This design was run with modified .lib files in place of the original ASAP7 PDK's. Gate delays, capacitances and power were changed (see the excerpt below), so these are not the results of the original ASAP7. The PDK's .lef, .gds and wire RC files are unchanged.

## config.mk

```make
export PLATFORM = asap7
export DESIGN_NAME = mmu_sequencer_flat
export DESIGN_NICKNAME = d
export VERILOG_FILES = /design/src/rtl/mmu_sequencer_if.sv /design/src/rtl/mmu_sequencer.sv /design/src/flat_wrapper.sv
export SDC_FILE = /design/constraint.sdc
export NUM_CORES = 1
export LEC_CHECK = 0
export BUFFER_PORTS_ARGS = -buffer_cell BUFx2_ASAP7_75t_R
export CAP_MARGIN = 20
export CORE_MARGIN = 1.5
export CORE_UTILIZATION = 57
export CORNER = TC
export CTS_CLUSTER_DIAMETER = 25
export DETAILED_ROUTE_END_ITERATION = 6
export MAX_ROUTING_LAYER = M5
export PLACE_DENSITY = 0.8
export SYNTH_ARGS = -nofsm -noshare
export SYNTH_HDL_FRONTEND = slang
export SYNTH_SLANG_ARGS = --single-unit
export TC_NLDM_LIB_FILES = /design/modified/asap7sc7p5t_AO_RVT_TT_nldm_211120.lib /design/modified/asap7sc7p5t_INVBUF_RVT_TT_nldm_220122.lib /design/modified/asap7sc7p5t_OA_RVT_TT_nldm_211120.lib /design/modified/asap7sc7p5t_SIMPLE_RVT_TT_nldm_211120.lib /design/modified/asap7sc7p5t_SEQ_RVT_TT_nldm_220123.lib
```

## constraint.sdc

```tcl
# times in ps, capacitances in fF
create_clock -name clk -period 272 [get_ports clk]
set_input_delay 13.6 -clock clk [delete_from_list [all_inputs] [get_ports clk]]
set_output_delay 13.6 -clock clk [all_outputs]
set_load 1 [all_outputs]
```

## src/rtl/mmu_sequencer_if.sv

```systemverilog
// ============================================================================
// Module : mmu_sequencer_if
// Brief  : Command/status bundle between a pass requester and the systolic
//          array sequencer (start/abort in, array-edge and capture strobes out).
// Rev    : 1.0  initial release
// ============================================================================
`default_nettype none

interface mmu_sequencer_if #(
  parameter int N  = 2,
  parameter int KW = 4
);
  logic                 start;
  logic [KW-1:0]        k_len;
  logic                 abort;
  logic                 busy;
  logic                 done;
  logic                 clear;
  logic                 op_rd_en;
  logic [KW-1:0]        op_rd_addr;
  logic [1:0]           edge_ctrl;
  logic                 capture_en;
  logic [$clog2(N)-1:0] capture_row;

  modport master (
    output start, k_len, abort,
    input  busy, done, clear, op_rd_en, op_rd_addr, edge_ctrl, capture_en, capture_row
  );

  modport slave (
    input  start, k_len, abort,
    output busy, done, clear, op_rd_en, op_rd_addr, edge_ctrl, capture_en, capture_row
  );
endinterface

`default_nettype wire

```

## src/rtl/mmu_sequencer.sv

```systemverilog
// ============================================================================
// Module : mmu_sequencer
// Brief  : Pass controller for an N x N systolic MAC array: clear, operand
//          feed, skew/latency drain and row-by-row result capture.
// Rev    : 1.0  initial release
// ============================================================================
`default_nettype none

module mmu_sequencer #(
  parameter int N      = 2,
  parameter int KW     = 4,
  parameter int PE_LAT = 3
) (
  input  wire logic        clk,
  input  wire logic        rst,
  mmu_sequencer_if.slave   bus
);

  // Drain covers the operand skew across the array plus the PE pipeline.
  localparam int c_drain_len = 2 * (N - 1) + PE_LAT;
  localparam int c_drain_w   = $clog2(c_drain_len + 1);
  localparam int c_row_w     = $clog2(N);

  typedef enum logic [2:0] {
    S_IDLE   = 3'd0,
    S_CLEAR  = 3'd1,
    S_FEED   = 3'd2,
    S_DRAIN  = 3'd3,
    S_OUTPUT = 3'd4,
    S_DONE   = 3'd5
  } state_t;

  state_t                 r_state;
  logic [KW-1:0]          r_k_len;
  logic [KW-1:0]          r_addr;
  logic [c_drain_w-1:0]   r_drain_cnt;
  logic [c_row_w-1:0]     r_row;
  logic                   r_busy;
  logic                   r_done;
  logic                   r_clear;
  logic                   r_rd_en;
  logic [1:0]             r_edge;
  logic                   r_cap_en;

  logic w_feed_last;
  logic w_drain_last;
  logic w_row_last;

  assign w_feed_last  = (r_addr == r_k_len - KW'(1));
  assign w_drain_last = (r_drain_cnt == c_drain_w'(c_drain_len - 1));
  assign w_row_last   = (r_row == c_row_w'(N - 1));

  always_ff @(posedge clk or negedge rst) begin
    if (!rst) begin
      r_state     <= S_IDLE;
      r_k_len     <= '0;
      r_addr      <= '0;
      r_drain_cnt <= '0;
      r_row       <= '0;
      r_busy      <= 1'b0;
      r_done      <= 1'b0;
      r_clear     <= 1'b0;
      r_rd_en     <= 1'b0;
      r_edge      <= 2'b00;
      r_cap_en    <= 1'b0;
    end else begin
      // Single-cycle strobes fall back to idle unless a transition sets them.
      r_done   <= 1'b0;
      r_clear  <= 1'b0;
      r_edge   <= 2'b00;
      r_cap_en <= 1'b0;

      if (r_state != S_IDLE && bus.abort) begin
        r_state     <= S_IDLE;
        r_busy      <= 1'b0;
        r_clear     <= 1'b1;
        r_rd_en     <= 1'b0;
        r_addr      <= '0;
        r_drain_cnt <= '0;
        r_row       <= '0;
      end else begin
        case (r_state)
          S_IDLE: begin
            if (bus.start) begin
              if (bus.k_len != '0) begin
                r_state <= S_CLEAR;
                r_k_len <= bus.k_len;
                r_busy  <= 1'b1;
                r_clear <= 1'b1;
              end else begin
                r_done  <= 1'b1;
              end
            end
          end
          S_CLEAR: begin
            r_state <= S_FEED;
            r_rd_en <= 1'b1;
            r_addr  <= '0;
            r_edge  <= 2'b01;
          end
          S_FEED: begin
            if (w_feed_last) begin
              r_state     <= S_DRAIN;
              r_rd_en     <= 1'b0;
              r_addr      <= '0;
              r_drain_cnt <= '0;
            end else begin
              r_addr <= r_addr + KW'(1);
            end
          end
          S_DRAIN: begin
            if (w_drain_last) begin
              r_state  <= S_OUTPUT;
              r_cap_en <= 1'b1;
              r_row    <= '0;
            end else begin
              r_drain_cnt <= r_drain_cnt + c_drain_w'(1);
            end
          end
          S_OUTPUT: begin
            if (w_row_last) begin
              r_state <= S_DONE;
              r_done  <= 1'b1;
              r_row   <= '0;
            end else begin
              r_row    <= r_row + c_row_w'(1);
              r_cap_en <= 1'b1;
            end
          end
          S_DONE: begin
            r_state <= S_IDLE;
            r_busy  <= 1'b0;
          end
          default: begin
            r_state <= S_IDLE;
            r_busy  <= 1'b0;
            r_rd_en <= 1'b0;
          end
        endcase
      end
    end
  end

  assign bus.busy        = r_busy;
  assign bus.done        = r_done;
  assign bus.clear       = r_clear;
  assign bus.op_rd_en    = r_rd_en;
  assign bus.op_rd_addr  = r_addr;
  assign bus.edge_ctrl   = r_edge;
  assign bus.capture_en  = r_cap_en;
  assign bus.capture_row = r_row;

endmodule

`default_nettype wire

```

## src/flat_wrapper.sv

```systemverilog
// flat-port wrapper written by rule: the top's interface ports become plain ports
module mmu_sequencer_flat 
#(
  parameter int N      = 2,
  parameter int KW     = 4,
  parameter int PE_LAT = 3
)
  (clk, rst, bus_start, bus_k_len, bus_abort, bus_busy, bus_done, bus_clear, bus_op_rd_en, bus_op_rd_addr, bus_edge_ctrl, bus_capture_en, bus_capture_row);
  mmu_sequencer_if #(.N(N), .KW(KW)) bus_i ();
  input  wire logic clk;
  input  wire logic rst;
  input wire logic [$bits(bus_i.start)-1:0] bus_start;
  input wire logic [$bits(bus_i.k_len)-1:0] bus_k_len;
  input wire logic [$bits(bus_i.abort)-1:0] bus_abort;
  output wire logic [$bits(bus_i.busy)-1:0] bus_busy;
  output wire logic [$bits(bus_i.done)-1:0] bus_done;
  output wire logic [$bits(bus_i.clear)-1:0] bus_clear;
  output wire logic [$bits(bus_i.op_rd_en)-1:0] bus_op_rd_en;
  output wire logic [$bits(bus_i.op_rd_addr)-1:0] bus_op_rd_addr;
  output wire logic [$bits(bus_i.edge_ctrl)-1:0] bus_edge_ctrl;
  output wire logic [$bits(bus_i.capture_en)-1:0] bus_capture_en;
  output wire logic [$bits(bus_i.capture_row)-1:0] bus_capture_row;
  assign bus_i.start = bus_start;
  assign bus_i.k_len = bus_k_len;
  assign bus_i.abort = bus_abort;
  assign bus_busy = bus_i.busy;
  assign bus_done = bus_i.done;
  assign bus_clear = bus_i.clear;
  assign bus_op_rd_en = bus_i.op_rd_en;
  assign bus_op_rd_addr = bus_i.op_rd_addr;
  assign bus_edge_ctrl = bus_i.edge_ctrl;
  assign bus_capture_en = bus_i.capture_en;
  assign bus_capture_row = bus_i.capture_row;
  mmu_sequencer #(.N(N), .KW(KW), .PE_LAT(PE_LAT)) u_core (.clk(clk), .rst(rst), .bus(bus_i));
endmodule
```

## asap7_excerpts/config.mk

```make
# Excerpt of asap7/config.mk
# A value set with ?= is a default, which the design's own settings replace.
export DONT_USE_CELLS          = *x1p*_ASAP7* *xp*_ASAP7*
export DONT_USE_CELLS          += SDF* ICG*
export IO_PLACER_H             ?= M4
export IO_PLACER_V             ?= M5
export PLACE_DENSITY ?= 0.60
export MIN_ROUTING_LAYER       ?= M2
export MIN_CLK_ROUTING_LAYER   ?= M4
export MAX_ROUTING_LAYER       ?= M7
```

## asap7_excerpts/tech.lef

```lef
# Excerpt of asap7/lef/asap7_tech_1x_201209.lef
LAYER M1
  TYPE ROUTING ;
  DIRECTION VERTICAL ;
  PITCH 0.036 ;
  WIDTH 0.018 ;
END M1
LAYER M2
  TYPE ROUTING ;
  DIRECTION HORIZONTAL ;
  WIDTH 0.018 ;
  PITCH 0.045 0.036 ;
END M2
LAYER M3
  TYPE ROUTING ;
  DIRECTION VERTICAL ;
  PITCH 0.036 ;
  WIDTH 0.018 ;
END M3
LAYER M4
  TYPE ROUTING ;
  DIRECTION HORIZONTAL ;
  PITCH 0.048 ;
  WIDTH 0.024 ;
END M4
LAYER M5
  TYPE ROUTING ;
  DIRECTION VERTICAL ;
  PITCH 0.048 ;
  WIDTH 0.024 ;
END M5
LAYER M6
  TYPE ROUTING ;
  DIRECTION HORIZONTAL ;
  PITCH 0.064 ;
  WIDTH 0.032 ;
END M6
LAYER M7
  TYPE ROUTING ;
  DIRECTION VERTICAL ;
  PITCH 0.064 ;
  WIDTH 0.032 ;
  TYPE ROUTING ;
  DIRECTION VERTICAL ;
END M7
# Excerpt of asap7/lef/asap7sc7p5t_28_R_1x_220121a.lef
SITE asap7sc7p5t
  CLASS CORE ;
  SIZE 0.054 BY 0.270 ;
END asap7sc7p5t
```

## asap7_excerpts/setRC.tcl

```tcl
# Excerpt of asap7/setRC.tcl
# Resistance in kohm and capacitance in fF, per um of wire. Final timing uses extracted values instead.
set_layer_rc -layer M2 -resistance 4.62311E-02 -capacitance 1.84542E-01
set_layer_rc -layer M3 -resistance 3.63251E-02 -capacitance 1.53955E-01
set_layer_rc -layer M4 -resistance 2.03083E-02 -capacitance 1.89434E-01
set_layer_rc -layer M5 -resistance 1.93005E-02 -capacitance 1.71593E-01
set_layer_rc -layer M6 -resistance 1.18619E-02 -capacitance 1.76146E-01
set_layer_rc -layer M7 -resistance 1.25311E-02 -capacitance 1.47030E-01
set_wire_rc -signal -resistance 3.23151E-02 -capacitance 1.73323E-01
set_wire_rc -clock -resistance 5.13971E-02 -capacitance 1.44549E-01
```

## asap7_excerpts/modified/cells.lib

```liberty
/* Modified .lib (not the original ASAP7 values) */
/* An excerpt, not the whole library; the values are the modified ones that the flow read. It holds,
   for a selection of cell families, the type with the most instances after synthesis of run 1. It
   also covers part of the worst setup path after synthesis of run 1. Delay tables are given for
   some arcs of that path, cut to the rows and columns near its slews and loads. Where several
   tables fit an arc's edges, the slowest sets its delay; tables that set no delay on this path are
   left out. The other tables are samples, cut to their first index points. Units and nominal
   conditions, the same in each file, are given once. Everything else is left out. */
/* /design/modified/asap7sc7p5t_AO_RVT_TT_nldm_211120.lib (modified) */
library (asap7sc7p5t_AO_RVT_TT_nldm_211120) {
  delay_model : table_lookup;
  capacitive_load_unit (1,ff);
  leakage_power_unit : "1pW";
  time_unit : "1ps";
  voltage_unit : "1V";
  input_threshold_pct_fall : 50;
  input_threshold_pct_rise : 50;
  nom_voltage : 0.7;
  output_threshold_pct_fall : 50;
  output_threshold_pct_rise : 50;
  slew_lower_threshold_pct_fall : 10;
  slew_lower_threshold_pct_rise : 10;
  slew_upper_threshold_pct_fall : 90;
  slew_upper_threshold_pct_rise : 90;
  lu_table_template (delay_template_7x7_x1) {
    variable_1 : input_net_transition;
    variable_2 : total_output_net_capacitance;
  }
  power_lut_template (power_template_7x7_x1) {
    variable_1 : input_transition_time;
    variable_2 : total_output_net_capacitance;
  }
  cell (AO32x1_ASAP7_75t_R) {
    area : 0.11664;
    leakage_power () {
      value : 229.57;
    }
    pin (Y) {
      direction : output;
      function : "(A1 * A2 * A3) + (B1 * B2)";
      timing () {
        related_pin : "B1";
        timing_sense : positive_unate;
        timing_type : combinational;
        when : "(A1 * A2 * !A3 * B2)";
        cell_rise (delay_template_7x7_x1) {
          index_1 ("40, 80, 160");
          index_2 ("0.72, 1.44");
          values ( \
            "27.1231, 30.404", \
            "33.4125, 36.8092", \
            "41.9327, 45.595" \
          );
        }
      }
      internal_power () {
        related_pin : "B2";
        when : "(!A1 * !A2 * !A3 * B1)";
        rise_power (power_template_7x7_x1) {
          index_1 ("5, 10, 20");
          index_2 ("0.72, 1.44");
          values ( \
            "0.124307, 0.128815", \
            "0.121253, 0.125709", \
            "0.116566, 0.119895" \
          );
        }
      }
    }
    pin (A1) {
      direction : input;
      capacitance : 0.622975;
    }
    pin (A2) {
      direction : input;
      capacitance : 0.516921;
    }
    pin (A3) {
      direction : input;
      capacitance : 0.577005;
    }
    pin (B1) {
      direction : input;
      capacitance : 0.549383;
    }
    pin (B2) {
      direction : input;
      capacitance : 0.497405;
    }
  }
}
/* /design/modified/asap7sc7p5t_INVBUF_RVT_TT_nldm_220122.lib (modified) */
library (asap7sc7p5t_INVBUF_RVT_TT_nldm_211120) {
  lu_table_template (delay_template_7x7_x1) {
    variable_1 : input_net_transition;
    variable_2 : total_output_net_capacitance;
  }
  power_lut_template (power_template_7x7_x1) {
    variable_1 : input_transition_time;
    variable_2 : total_output_net_capacitance;
  }
  cell (BUFx2_ASAP7_75t_R) {
    area : 0.0729;
    leakage_power () {
      value : 156.89;
    }
    pin (Y) {
      direction : output;
      function : "A";
    }
    pin (A) {
      direction : input;
      capacitance : 0.82279;
    }
  }
  cell (BUFx6f_ASAP7_75t_R) {
    area : 0.1458;
    pin (Y) {
      direction : output;
      function : "A";
      timing () {
        related_pin : "A";
        timing_sense : positive_unate;
        timing_type : combinational;
        cell_fall (delay_template_7x7_x1) {
          index_1 ("10, 20");
          index_2 ("2.88, 5.76, 11.52, 23.04");
          values ( \
            "17.3321, 19.5375, 23.2295, 29.8166", \
            "20.8352, 23.0093, 26.7018, 33.2732" \
          );
        }
      }
    }
    pin (A) {
      direction : input;
      capacitance : 1.85242;
    }
  }
  cell (INVx1_ASAP7_75t_R) {
    area : 0.04374;
    leakage_power () {
      value : 77.2498;
    }
    pin (Y) {
      direction : output;
      function : "!A";
      timing () {
        related_pin : "A";
        timing_sense : negative_unate;
        timing_type : combinational;
        cell_rise (delay_template_7x7_x1) {
          index_1 ("5, 10, 20");
          index_2 ("0.72, 1.44");
          values ( \
            "8.77208, 12.4984", \
            "11.0482, 14.7522", \
            "14.7234, 19.3911" \
          );
        }
      }
      internal_power () {
        related_pin : "A";
        rise_power (power_template_7x7_x1) {
          index_1 ("5, 10, 20");
          index_2 ("0.72, 1.44");
          values ( \
            "0.134949, 0.13848", \
            "0.129023, 0.132354", \
            "0.126945, 0.129051" \
          );
        }
      }
    }
    pin (A) {
      direction : input;
      capacitance : 0.793508;
    }
  }
}
/* /design/modified/asap7sc7p5t_OA_RVT_TT_nldm_211120.lib (modified) */
library (asap7sc7p5t_OA_RVT_TT_nldm_211120) {
  lu_table_template (delay_template_7x7_x1) {
    variable_1 : input_net_transition;
    variable_2 : total_output_net_capacitance;
  }
  cell (OA21x2_ASAP7_75t_R) {
    area : 0.10206;
    leakage_power () {
      value : 375.204;
    }
    pin (Y) {
      direction : output;
      function : "(A1 * B) + (A2 * B)";
      timing () {
        related_pin : "A1";
        timing_sense : positive_unate;
        timing_type : combinational;
        cell_rise (delay_template_7x7_x1) {
          index_1 ("5, 10, 20");
          index_2 ("1.44, 2.88, 5.76");
          values ( \
            "15.9865, 18.7817, 23.633", \
            "17.1392, 19.9324, 24.7778", \
            "19.6481, 22.3989, 27.2528" \
          );
        }
      }
    }
    pin (A1) {
      direction : input;
      capacitance : 0.565778;
    }
    pin (A2) {
      direction : input;
      capacitance : 0.596589;
    }
    pin (B) {
      direction : input;
      capacitance : 0.584107;
    }
  }
}
/* /design/modified/asap7sc7p5t_SIMPLE_RVT_TT_nldm_211120.lib (modified) */
library (asap7sc7p5t_SIMPLE_RVT_TT_nldm_211120) {
  lu_table_template (delay_template_7x7_x1) {
    variable_1 : input_net_transition;
    variable_2 : total_output_net_capacitance;
  }
  cell (AND3x1_ASAP7_75t_R) {
    area : 0.08748;
    leakage_power () {
      value : 136.026;
    }
    pin (Y) {
      direction : output;
      function : "(A * B * C)";
      timing () {
        related_pin : "C";
        timing_sense : positive_unate;
        timing_type : combinational;
        cell_fall (delay_template_7x7_x1) {
          index_1 ("20, 40, 80");
          index_2 ("1.44, 2.88");
          values ( \
            "20.8581, 25.3034", \
            "25.8973, 30.4561", \
            "32.8347, 37.4161" \
          );
        }
      }
    }
    pin (A) {
      direction : input;
      capacitance : 0.636935;
    }
    pin (B) {
      direction : input;
      capacitance : 0.597256;
    }
    pin (C) {
      direction : input;
      capacitance : 0.596473;
    }
  }
  cell (MAJx2_ASAP7_75t_R) {
    area : 0.13122;
    leakage_power () {
      value : 452.274;
    }
    pin (Y) {
      direction : output;
      function : "(A * B) + (A * C) + (B * C)";
      timing () {
        related_pin : "A";
        timing_sense : positive_unate;
        timing_type : combinational;
        cell_rise (delay_template_7x7_x1) {
          index_1 ("5, 10, 20");
          index_2 ("1.44, 2.88");
          values ( \
            "26.3859, 31.068", \
            "28.182, 32.8548", \
            "32.1205, 36.775" \
          );
        }
      }
    }
    pin (A) {
      direction : input;
      capacitance : 0.633475;
    }
    pin (B) {
      direction : input;
      capacitance : 1.19537;
    }
    pin (C) {
      direction : input;
      capacitance : 1.01655;
    }
  }
  cell (NAND2x1_ASAP7_75t_R) {
    area : 0.08748;
    leakage_power () {
      value : 231.738;
    }
    pin (Y) {
      direction : output;
      function : "(!A) + (!B)";
    }
    pin (A) {
      direction : input;
      capacitance : 1.29714;
    }
    pin (B) {
      direction : input;
      capacitance : 1.29733;
    }
  }
  cell (NAND3x1_ASAP7_75t_R) {
    area : 0.16038;
    pin (Y) {
      direction : output;
      function : "(!A) + (!B) + (!C)";
      timing () {
        related_pin : "B";
        timing_sense : negative_unate;
        timing_type : combinational;
        cell_rise (delay_template_7x7_x1) {
          index_1 ("10, 20");
          index_2 ("1.44, 2.88, 5.76, 11.52");
          values ( \
            "20.901, 28.1481, 42.3662, 70.5011", \
            "25.3343, 32.5398, 46.7366, 75.0418" \
          );
        }
      }
    }
    pin (A) {
      direction : input;
      capacitance : 1.69459;
    }
    pin (B) {
      direction : input;
      capacitance : 1.65103;
    }
    pin (C) {
      direction : input;
      capacitance : 1.58248;
    }
  }
  cell (NOR2x1_ASAP7_75t_R) {
    area : 0.08748;
    leakage_power () {
      value : 194.489;
    }
    pin (Y) {
      direction : output;
      function : "(!A * !B)";
      timing () {
        related_pin : "A";
        timing_sense : negative_unate;
        timing_type : combinational;
        cell_rise (delay_template_7x7_x1) {
          index_1 ("5, 10, 20");
          index_2 ("0.72, 1.44, 2.88");
          values ( \
            "11.7751, 15.3347, 22.3472", \
            "13.6828, 17.2705, 24.3194", \
            "16.7116, 20.7038, 27.7905" \
          );
        }
      }
    }
    pin (A) {
      direction : input;
      capacitance : 1.35184;
    }
    pin (B) {
      direction : input;
      capacitance : 1.37319;
    }
  }
  cell (OR3x1_ASAP7_75t_R) {
    area : 0.08748;
    leakage_power () {
      value : 116.568;
    }
    pin (Y) {
      direction : output;
      function : "(A) + (B) + (C)";
      timing () {
        related_pin : "A";
        timing_sense : positive_unate;
        timing_type : combinational;
        cell_rise (delay_template_7x7_x1) {
          index_1 ("5, 10");
          index_2 ("0.72, 1.44, 2.88");
          values ( \
            "9.71243, 11.9464, 16.1919", \
            "10.9357, 13.1655, 17.4177" \
          );
        }
      }
    }
    pin (A) {
      direction : input;
      capacitance : 0.739386;
    }
    pin (B) {
      direction : input;
      capacitance : 0.691328;
    }
    pin (C) {
      direction : input;
      capacitance : 0.691685;
    }
  }
  cell (TIEHIx1_ASAP7_75t_R) {
    area : 0.04374;
    leakage_power () {
      value : 1.49062;
    }
    pin (H) {
      direction : output;
      function : "1";
    }
  }
  cell (XNOR2x2_ASAP7_75t_R) {
    area : 0.16038;
    leakage_power () {
      value : 449.42;
    }
    pin (Y) {
      direction : output;
      function : "(A * B) + (!A * !B)";
      timing () {
        related_pin : "A";
        timing_sense : positive_unate;
        timing_type : combinational;
        when : "B";
        cell_rise (delay_template_7x7_x1) {
          index_1 ("5, 10, 20");
          index_2 ("1.44, 2.88, 5.76");
          values ( \
            "17.205, 20.1086, 25.0949", \
            "18.1121, 21.0153, 26.0027", \
            "19.8784, 22.772, 27.7408" \
          );
        }
      }
    }
    pin (A) {
      direction : input;
      capacitance : 1.13801;
    }
    pin (B) {
      direction : input;
      capacitance : 1.10021;
    }
  }
}
/* /design/modified/asap7sc7p5t_SEQ_RVT_TT_nldm_220123.lib (modified) */
library (asap7sc7p5t_SEQ_RVT_TT_nldm_220123) {
  lu_table_template (delay_template_7x7) {
    variable_1 : input_net_transition;
    variable_2 : total_output_net_capacitance;
  }
  power_lut_template (passive_power_template_7x1) {
    variable_1 : input_transition_time;
  }
  cell (DFFASRHQNx1_ASAP7_75t_R) {
    area : 0.37908;
    leakage_power () {
      value : 548.255;
    }
    pin (QN) {
      direction : output;
      function : "IQN";
      timing () {
        related_pin : "CLK";
        timing_sense : non_unate;
        timing_type : rising_edge;
        cell_fall (delay_template_7x7) {
          index_1 ("5, 10");
          index_2 ("2.88, 5.76");
          values ( \
            "57.8058, 69.355", \
            "59.293, 70.8421" \
          );
        }
      }
    }
    pin (CLK) {
      direction : input;
      capacitance : 0.592511;
      internal_power () {
        when : "(!D * !RESETN * !SETN * !QN)";
        rise_power (passive_power_template_7x1) {
          index_1 ("5, 10, 20");
          values ( \
            "0.320417, 0.31693, 0.311074" \
          );
        }
      }
    }
    pin (D) {
      direction : input;
      capacitance : 0.718949;
    }
    pin (RESETN) {
      direction : input;
      capacitance : 0.946931;
    }
    pin (SETN) {
      direction : input;
      capacitance : 1.3817;
    }
    ff (IQN,IQNN) {
      clear : "!SETN";
      clocked_on : "CLK";
      next_state : "!D";
      preset : "!RESETN";
    }
  }
}
```

Results with the modified .lib:
Cells and area after synthesis of run 1, for the excerpt's cell types

Cells by type:

| cell             | count | area of all instances (µm²) |
|---|---|---|
| INVx1            | 24    | 1.050 |
| DFFASRHQNx1      | 21    | 7.961 |
| OA21x2           | 9     | 0.919 |
| AO32x1           | 8     | 0.933 |
| AND3x1           | 8     | 0.700 |
| NAND2x1          | 6     | 0.525 |
| OR3x1            | 6     | 0.525 |
| NOR2x1           | 4     | 0.350 |
| BUFx2            | 4     | 0.292 |
| XNOR2x2          | 3     | 0.481 |
| NAND3x1          | 2     | 0.321 |
| BUFx6f           | 2     | 0.292 |
| MAJx2            | 2     | 0.262 |
| TIEHIx1          | 1     | 0.044 |
| other types (20) | 40    | 4.666 |
| all cells        | 140   | 19.318 |

Cell delays on the worst setup path before layout of run 1

Ideal clock, no wire load.

Path kind: register to register
Clock arrival at the launching flip-flop: 0.0 ps

Arcs:

| cell        | arc       | transitions  | input slew (ps) | load (fF) | arc delay (ps) |
|---|---|---|---|---|---|
| DFFASRHQNx1 | CLK to QN | rise to fall | 0.0             | 3.62      | 59.3 |
| BUFx3       | A to Y    | fall to fall | 36.9            | 7.95      | 35.2 |
| AND3x1      | C to Y    | fall to fall | 22.3            | 1.85      | 22.7 |
| BUFx6f      | A to Y    | fall to fall | 14.7            | 6.64      | 21.8 |
| NAND3x1     | B to Y    | fall to rise | 12.1            | 4.74      | 38.3 |
| AO32x1      | B1 to Y   | rise to rise | 67.8            | 0.72      | 31.5 |

Arrival: 208.7 ps
Data required time: 253.2 ps
Setup slack: 44.5 ps

Results with the modified .lib:
==> summary.md, run 1 <==
| Metric | Value |
|---|---|
| Slew HR | `0.663` |
| Req. time, crit path | `~300 ps` |
| Setup total negative slack | `0 ps` |
| CTS tree | `built` |
| # diodes | `0` |
| Longest Clk Path Bufs | `2` |
| WP buf/inv | `0` |
| Total Power | `0.000567 W` |
| Crit start category | `flop` |
| Sequential Area | `7.96 um^2` |
| Total GRT Usage | `0.0736` |
| PD cells | `between 20000 and 25000 mW/mm^2` |
| Final Hold Viols | `0` |
| Slew Limit Fails | `0` |
| Worst EP arrival | `between 200 and 300 ps` |
| Final worst path period need | `about 260 ps` |
| Critical-path cell list | `NAND3x1, OAI21x1, OR4x2, OA21x2, OAI22x1` |
| WHS | `about 7.8 ps` |
| Utilization after layout | `0.725` |
| Most used DFF post-synth | `DFFASRHQNx1` |
| M3 WL | `around 170 um` |
| GPL Wtd Cong | `around 0.56` |
| Synth Cell Area | `19.3 um^2` |
| Avg Vias per Cell | `just over 6` |
| Crit Path Class | `flop to flop` |
| Maximum number of pins on one net before global-route repair | `22` |
| Yosys cell types | `34` |
| R2R Path Start | `u_core.r_state[0]$_DFFE_PN0P_` |
| Setup crit end kind | `flop` |
| Final period util | `0.938` |
| Antenna viol nets, final | `0` |
| M4 routed WL | `30 um` |
| Max Clock Skew | `about 5.4 ps` |
| Post-DP HPWL | `271 um` |
| Clock transition at path regs | `about 42 ps` |
| Lkg Pwr | `27.0 nW` |
| DRC | `0` |
| Largest cells by area after synthesis | `DFFASRHQNx1, INVx1, AO32x1` |
| Hold WC Path Type | `primary input to async pin` |
| Crit path max fanout | `12` |
| Multi-input combinational cell area | `~9.4 um^2` |
| CTS H-tree lvls | `1` |
| Status | `finished clean` |
| Crit path largest cell delay | `97 ps` |
| Worst skew pair latency | `approximately 52 ps` |
| Syn Inst Count | `140` |
| Num CTS Buffers | `3` |
| Vias in the first global route | `1327` |
| VDD IR max | `15700 uV` |
| DR WL/cell | `around 1.5 um` |
| Setup violators final | `0` |
| Syn-to-layout area delta | `22.9%` |
| Fill cells | `between 150 and 200` |
| Via count of the routed design | `between 1k and 1.5k` |
| Async SR Flop Fraction | `1.00` |
| I/O pin total | `20` |
| Largest area contributor in the netlist | `DFFASRHQNx1` |
| Worst reg-to-reg path cell count | `5` |
| Max Freq | `3.92 GHz` |
| First-pass GRT wire length | `roughly 580 um` |
| CP top delay family | `flip-flops` |
| DRT iter0 DRCs | `37` |
| Die height | `~9 um` |
| Post-synth top area share | `0.412` |
| Slack of the critical path | `approximately 17 ps` |
| Final net count | `approximately 200` |
| Drt total wl | `between 300 and 400 um` |
| CTS Root Cell | `BUFx2` |
| Number of iterations in the first detailed-routing pass | `4` |
| Cell Rows | `21` |
| Max_cap viols | `0` |
| Reg-to-reg endpoint | `u_core.bus.op_rd_addr[2]$_DFFE_PN0P_` |
| Worst R2R Setup Slack | `approximately 17 ps` |
| Core box area | `approximately 33 um^2` |
| WL M2 | `around 130 um` |
| Synthesized flop and latch total | `21` |
| Starting Density | `0.590` |
| Clk sink count | `21` |
| Unrepaired setup endpoints after global routing | `false` |
| Pre-CTS WS | `21.0 ps` |
| Post-Syn Area per Cell | `0.138 um^2` |
| Die X | `between 8 and 9 um` |
| Share of layout cells above drive strength 1 | `0.345` |
| Number of port buffers | `18` |
| Worst slew pin tran | `approximately 110 ps` |
| Global route overflow | `0` |
| Total die area | `around 80 um^2` |
| Warning count from the yosys run | `1` |
| Sequential-to-total area share from yosys stat | `0.412` |
| CP max-delay cell | `DFFASRHQNx1` |
==> Yosys cell counts, drive strengths merged (2+ instances only) <==
library cell	count
INV	25
NAND2	6
OAI21	6
AO21	4
AO22	3
OR3	6
BUF	8
OA21	9
OA211	3
OR2	3
DFFASRHQN	21
XNOR2	4
AO32	8
NAND3	2
OR4	6
MAJ	2
OAI22	3
NOR2	4
AND3	8
==> area by class of cell <==
type	count	share of cell area
multi-input cells	84	0.396
flip-flops and latches	21	0.335
repair buffers	38	0.119
well taps	42	0.0516
inverters	25	0.0467
tie cells	22	0.0405
clock buffers	3	0.00921
clock inverters	1	0.00184
==> layer usage <==
layer  GRT usage  part of all wire  vias up
M1             -                 -      570
M2         0.127              0.37      775
M3         0.113              0.49       99
M4        0.0143             0.085       15
M5        0.0206             0.046        0
M6             -                 0        0
M7             -                 0        -
==> metrics by stage <==
| stage | cell area [um^2] | instances |
|---|---|---|
| 3_3_place_gp | 22.2 | 215 |
| 6_report | 23.7 | 236 |
| 2_1_floorplan | 20.2 | 160 |
| 3_5_place_dp | 22.2 | 215 |
| 5_1_grt | 23.7 | 236 |
| 4_1_cts | 23.7 | 236 |
==> repair_timing <==
action / 4_1_cts / 5_1_grt
endpoints found under the hold margin: 27 / 0
setup buffers: 0 / 0
resized for setup: 0 / 0
hold buffers: 17 / 0
==> logic make-up (layout without fill, tap and decap cells) <==
group	Yosys count	in the layout	share of synthesized area
buf+inv	33	67	0.0966
flops	21	21	0.412
xor+xnor	5	5	0.0423
other cells	2	22	0.00453
compound gates	40	40	0.242
fa+ha+maj	2	2	0.0136
simple gates	37	37	0.189
==> power breakdown <==
group | total, W | internal, W | switching, W
Sequential | 0.000202 | 0.000146 | 0.0000560
Clock | 0.0000519 | 0.0000181 | 0.0000338
Combinational | 0.000313 | 0.000172 | 0.000141
==> registers in the layout, indices dropped and copies added (netlist names) <==
signal	cells
u_core.r_k_len	4
u_core.bus.capture_en	1
u_core.bus.done	1
u_core.bus.busy	1
u_core.bus.op_rd_addr	4
u_core.bus.op_rd_en	1
u_core.bus.clear	1
u_core.bus.edge_ctrl	1
u_core.bus.capture_row	1
u_core.r_state	3
u_core.r_drain_cnt	3
==> worst max-delay path by stage <==
stage                                   from                              endpoint  slack [ps]  cells after the start
2_1_floorplan  u_core.r_state[0]$_DFFE_PN0P_         u_core.r_k_len[0]$_DFFE_PN0P_          45                      5
3_3_place_gp   u_core.r_state[0]$_DFFE_PN0P_         u_core.r_state[1]$_DFFE_PN0P_          23                      5
3_5_place_dp   u_core.r_state[0]$_DFFE_PN0P_         u_core.r_state[1]$_DFFE_PN0P_          21                      5
4_1_cts        u_core.r_state[0]$_DFFE_PN0P_         u_core.r_state[1]$_DFFE_PN0P_          19                      5
5_1_grt        u_core.r_state[0]$_DFFE_PN0P_         u_core.r_state[1]$_DFFE_PN0P_          12                      5
6_report       u_core.r_state[0]$_DFFE_PN0P_  u_core.bus.op_rd_addr[2]$_DFFE_PN0P_          17                      5
==> worst reg2reg max path, stage delays in order (launching register included) <==
cell and delay (ps):
DFFASRHQNx1 97, NAND3x1 63, OAI21x1 22, OR4x2 34, OA21x2 14, OAI22x1 10
==> cell usage in the layout, fill, tap and decap left out, types with 6 or more instances in the layout <==
cell type    instances
BUFx2               38
OA21x2               9
OR3x1                6
TIEHIx1             21
AND3x1               8
INVx1               25
AO32x1               8
OAI21x1              6
DFFASRHQNx1         21
NAND2x1              6
Note: power is estimated with default switching activity, not from simulation.
==> run 2: changes to the inputs <==
--- a/config.mk
+++ b/config.mk
@@ -5,15 +5,15 @@
 export SDC_FILE = /design/constraint.sdc
 export NUM_CORES = 1
 export LEC_CHECK = 0
-export BUFFER_PORTS_ARGS = -buffer_cell BUFx2_ASAP7_75t_R
 export CAP_MARGIN = 20
 export CORE_MARGIN = 1.5
-export CORE_UTILIZATION = 57
+export CORE_UTILIZATION = 62
 export CORNER = TC
 export CTS_CLUSTER_DIAMETER = 25
 export DETAILED_ROUTE_END_ITERATION = 6
+export DONT_BUFFER_PORTS = 1
 export MAX_ROUTING_LAYER = M5
-export PLACE_DENSITY = 0.8
+export PLACE_DENSITY = 0.77
 export SYNTH_ARGS = -nofsm -noshare
 export SYNTH_HDL_FRONTEND = slang
 export SYNTH_SLANG_ARGS = --single-unit
Results with the modified .lib:
==> run 2 against run 1 <==
  * Combinational power is 7.0% lower
  * Die area is 5.3% lower
  * Maximum frequency is 1.7% lower
  * Global-route usage is 0.45 points higher
  * Via count is 3.8% lower
  * Power is 1.5% lower
  * Count of clock-buffer cells in the layout is 1 higher
  * Critical path type unchanged
  * Critical endpoint unchanged
==> summary.md, run 2 (synthesis gave the netlist of run 1 again) <==
| Metric | Value |
|---|---|
| Status | `finished clean` |
| Slew Limit Fails | `0` |
| Antenna viol nets, final | `0` |
| Die X | `8.58 um` |
| Total GRT Usage | `0.0781` |
| Via count of the routed design | `about 1.4k` |
| Maximum number of pins on one net before global-route repair | `22` |
| M4 routed WL | `29 um` |
| Drt total wl | `around 350 um` |
| Clk sink count | `21` |
| Lkg Pwr | `between 20 and 30 nW` |
| Core box area | `~30 um^2` |
| Worst skew pair latency | `53 ps` |
| Share of layout cells above drive strength 1 | `0.296` |
| Unrepaired setup endpoints after global routing | `false` |
| Pre-CTS WS | `~17 ps` |
| Final net count | `between 150 and 200` |
| Avg Vias per Cell | `roughly 6.4` |
| Max Freq | `a little under 4 GHz` |
| WHS | `between 2 and 2.5 ps` |
| # diodes | `0` |
| Critical path depth | `5` |
| Crit start category | `flop` |
| Cell Rows | `20` |
| Vias in the first global route | `1251` |
| I/O pin total | `20` |
| Utilization after layout | `0.755` |
| Global route overflow | `0` |
| Worst slew pin tran | `about 110 ps` |
| DR WL/cell | `1.60 um` |
| Worst R2R Setup Slack | `between 10 and 15 ps` |
| Reg-to-reg endpoint | `u_core.bus.op_rd_addr[2]$_DFFE_PN0P_` |
| PD cells | `between 20000 and 25000 mW/mm^2` |
| Placed insts | `between 150 and 200` |
| Clock transition at path regs | `between 40 and 50 ps` |
| Setup crit end | `u_core.bus.op_rd_addr[2]$_DFFE_PN0P_` |
| Crit. Startpoint | `u_core.r_state[0]$_DFFE_PN0P_` |
| Slew HR | `0.666` |
| Number of iterations in the first detailed-routing pass | `2` |
| Crit path largest cell delay | `99 ps` |
| CTS tree | `built` |
| DRC | `0` |
| Max Clock Skew | `~5.7 ps` |
| Final worst path period need | `260 ps` |
| WL M2 | `approximately 120 um` |
| Critical-path cell list | `NAND3x1, OAI21x1, OR4x2, OA21x2, OAI22x1` |
| Most frequent cells in the layout | `INVx1, BUFx2, DFFASRHQNx1, TIEHIx1, OA21x2` |
| CP max-delay cell | `DFFASRHQNx1` |
| Longest Clk Path Bufs | `2` |
| WP buf/inv | `0` |
| M3 WL | `189 um` |
| First-pass GRT wire length | `590 um` |
| Finished Layout Cells | `~220` |
| GPL Wtd Cong | `about 0.54` |
| Setup crit end kind | `flop` |
| Starting Density | `0.643` |
| Req. time, crit path | `roughly 310 ps` |
| Hold WC Path Type | `primary input to flop` |
| Max_cap viols | `0` |
| Final Hold Viols | `0` |
| R2R Path Start | `u_core.r_state[0]$_DFFE_PN0P_` |
| Setup total negative slack | `0 ps` |
| CP top delay family | `flip-flops` |
| DRT iter0 DRCs | `23` |
| CTS Root Cell | `BUFx2` |
| Worst EP arrival | `295 ps` |
| Final period util | `0.955` |
| Crit Path Class | `flop to flop` |
| Num CTS Buffers | `3` |
| Worst reg-to-reg path cell count | `5` |
| Slack of the critical path | `~12 ps` |
| Number of port buffers | `0` |
| Setup violators final | `0` |
| VDD IR max | `about 14000 uV` |
| Die height | `8.58 um` |
| CTS H-tree lvls | `1` |
| Crit path max fanout | `12` |
| Total die area | `73.7 um^2` |
| Post-DP HPWL | `approximately 260 um` |
| Setup Fix Bufs, Post-CTS | `0` |
| Commonest non-fill, non-tap cell in the layout | `INVx1` |
| Syn-to-layout area delta | `17.4%` |
==> run 2: changes by cell type in the layout (fill, tap and decap cells not counted) <==
cell / change
INVx1: -1
BUFx2: -15
BUFx6f: +1
==> run 2: through the flow <==
stage | area (um^2) | total power (W)
after global routing | 22.7 | 0.000576
after global placement | 20.9 | 0.000466
final | 22.7 | 0.000559
after CTS | 22.7 | 0.000559
after floorplan | 20.2 | 0.000469
after detailed placement | 20.9 | 0.000469
==> run 2: metal layers <==
layer  up-vias  part of all wire  global-route usage
M7           -                 0                   -
M6           0                 0                   -
M5           0             0.028              0.0203
M4          12             0.083              0.0162
M3          78              0.54               0.126
M2         773              0.35               0.128
M1         540                 -                   -
==> run 2: power breakdown <==
part	internal [W]	switching (W)	leakage [nW]	total, W
sequential	0.000146	0.0000547	6.30	0.000201
clock	0.0000316	0.0000354	0.471	0.0000670
combinational	0.000155	0.000135	18.8	0.000291
==> run 2: worst min path at each step <==
stage,slack (ps),cells past startpoint,startpoint,endpoint
5_1_grt,1,4,bus_start,u_core.r_state[1]$_DFFE_PN0P_
3_5_place_dp,-4,0,rst,u_core.bus.clear$_DFF_PN0_
4_1_cts,0.8,4,bus_start,u_core.r_state[1]$_DFFE_PN0P_
2_1_floorplan,-5,0,rst,u_core.bus.busy$_DFFE_PN0P_
6_report,2,4,bus_start,u_core.r_state[1]$_DFFE_PN0P_
3_3_place_gp,-4,0,rst,u_core.bus.done$_DFF_PN0_
==> run 2: layout make-up <==
| class | instances | area [um^2] |
|---|---|---|
| Timing Repair Buffer | 23 | 1.72 |
| Clock buffer | 4 | 0.365 |
| Multi-Input combinational cell | 84 | 9.40 |
| Tie cell | 22 | 0.962 |
| Inverter | 25 | 1.11 |
| Fill cell | 155 | 7.35 |
| Tap cell | 40 | 1.17 |
| Sequential cell | 21 | 7.96 |
==> run 2: timing repair <==
item	4_1_cts	5_1_grt
setup endpoints to repair	0	0
hold buffers	20	0
hold endpoints to repair	42	0
gates resized for setup	0	0
==> run 2: worst min-delay path, cell delays in order <==
cell	delay (ps)
AO21x1	12
OA211x2	19
OA211x2	19
INVx1	9
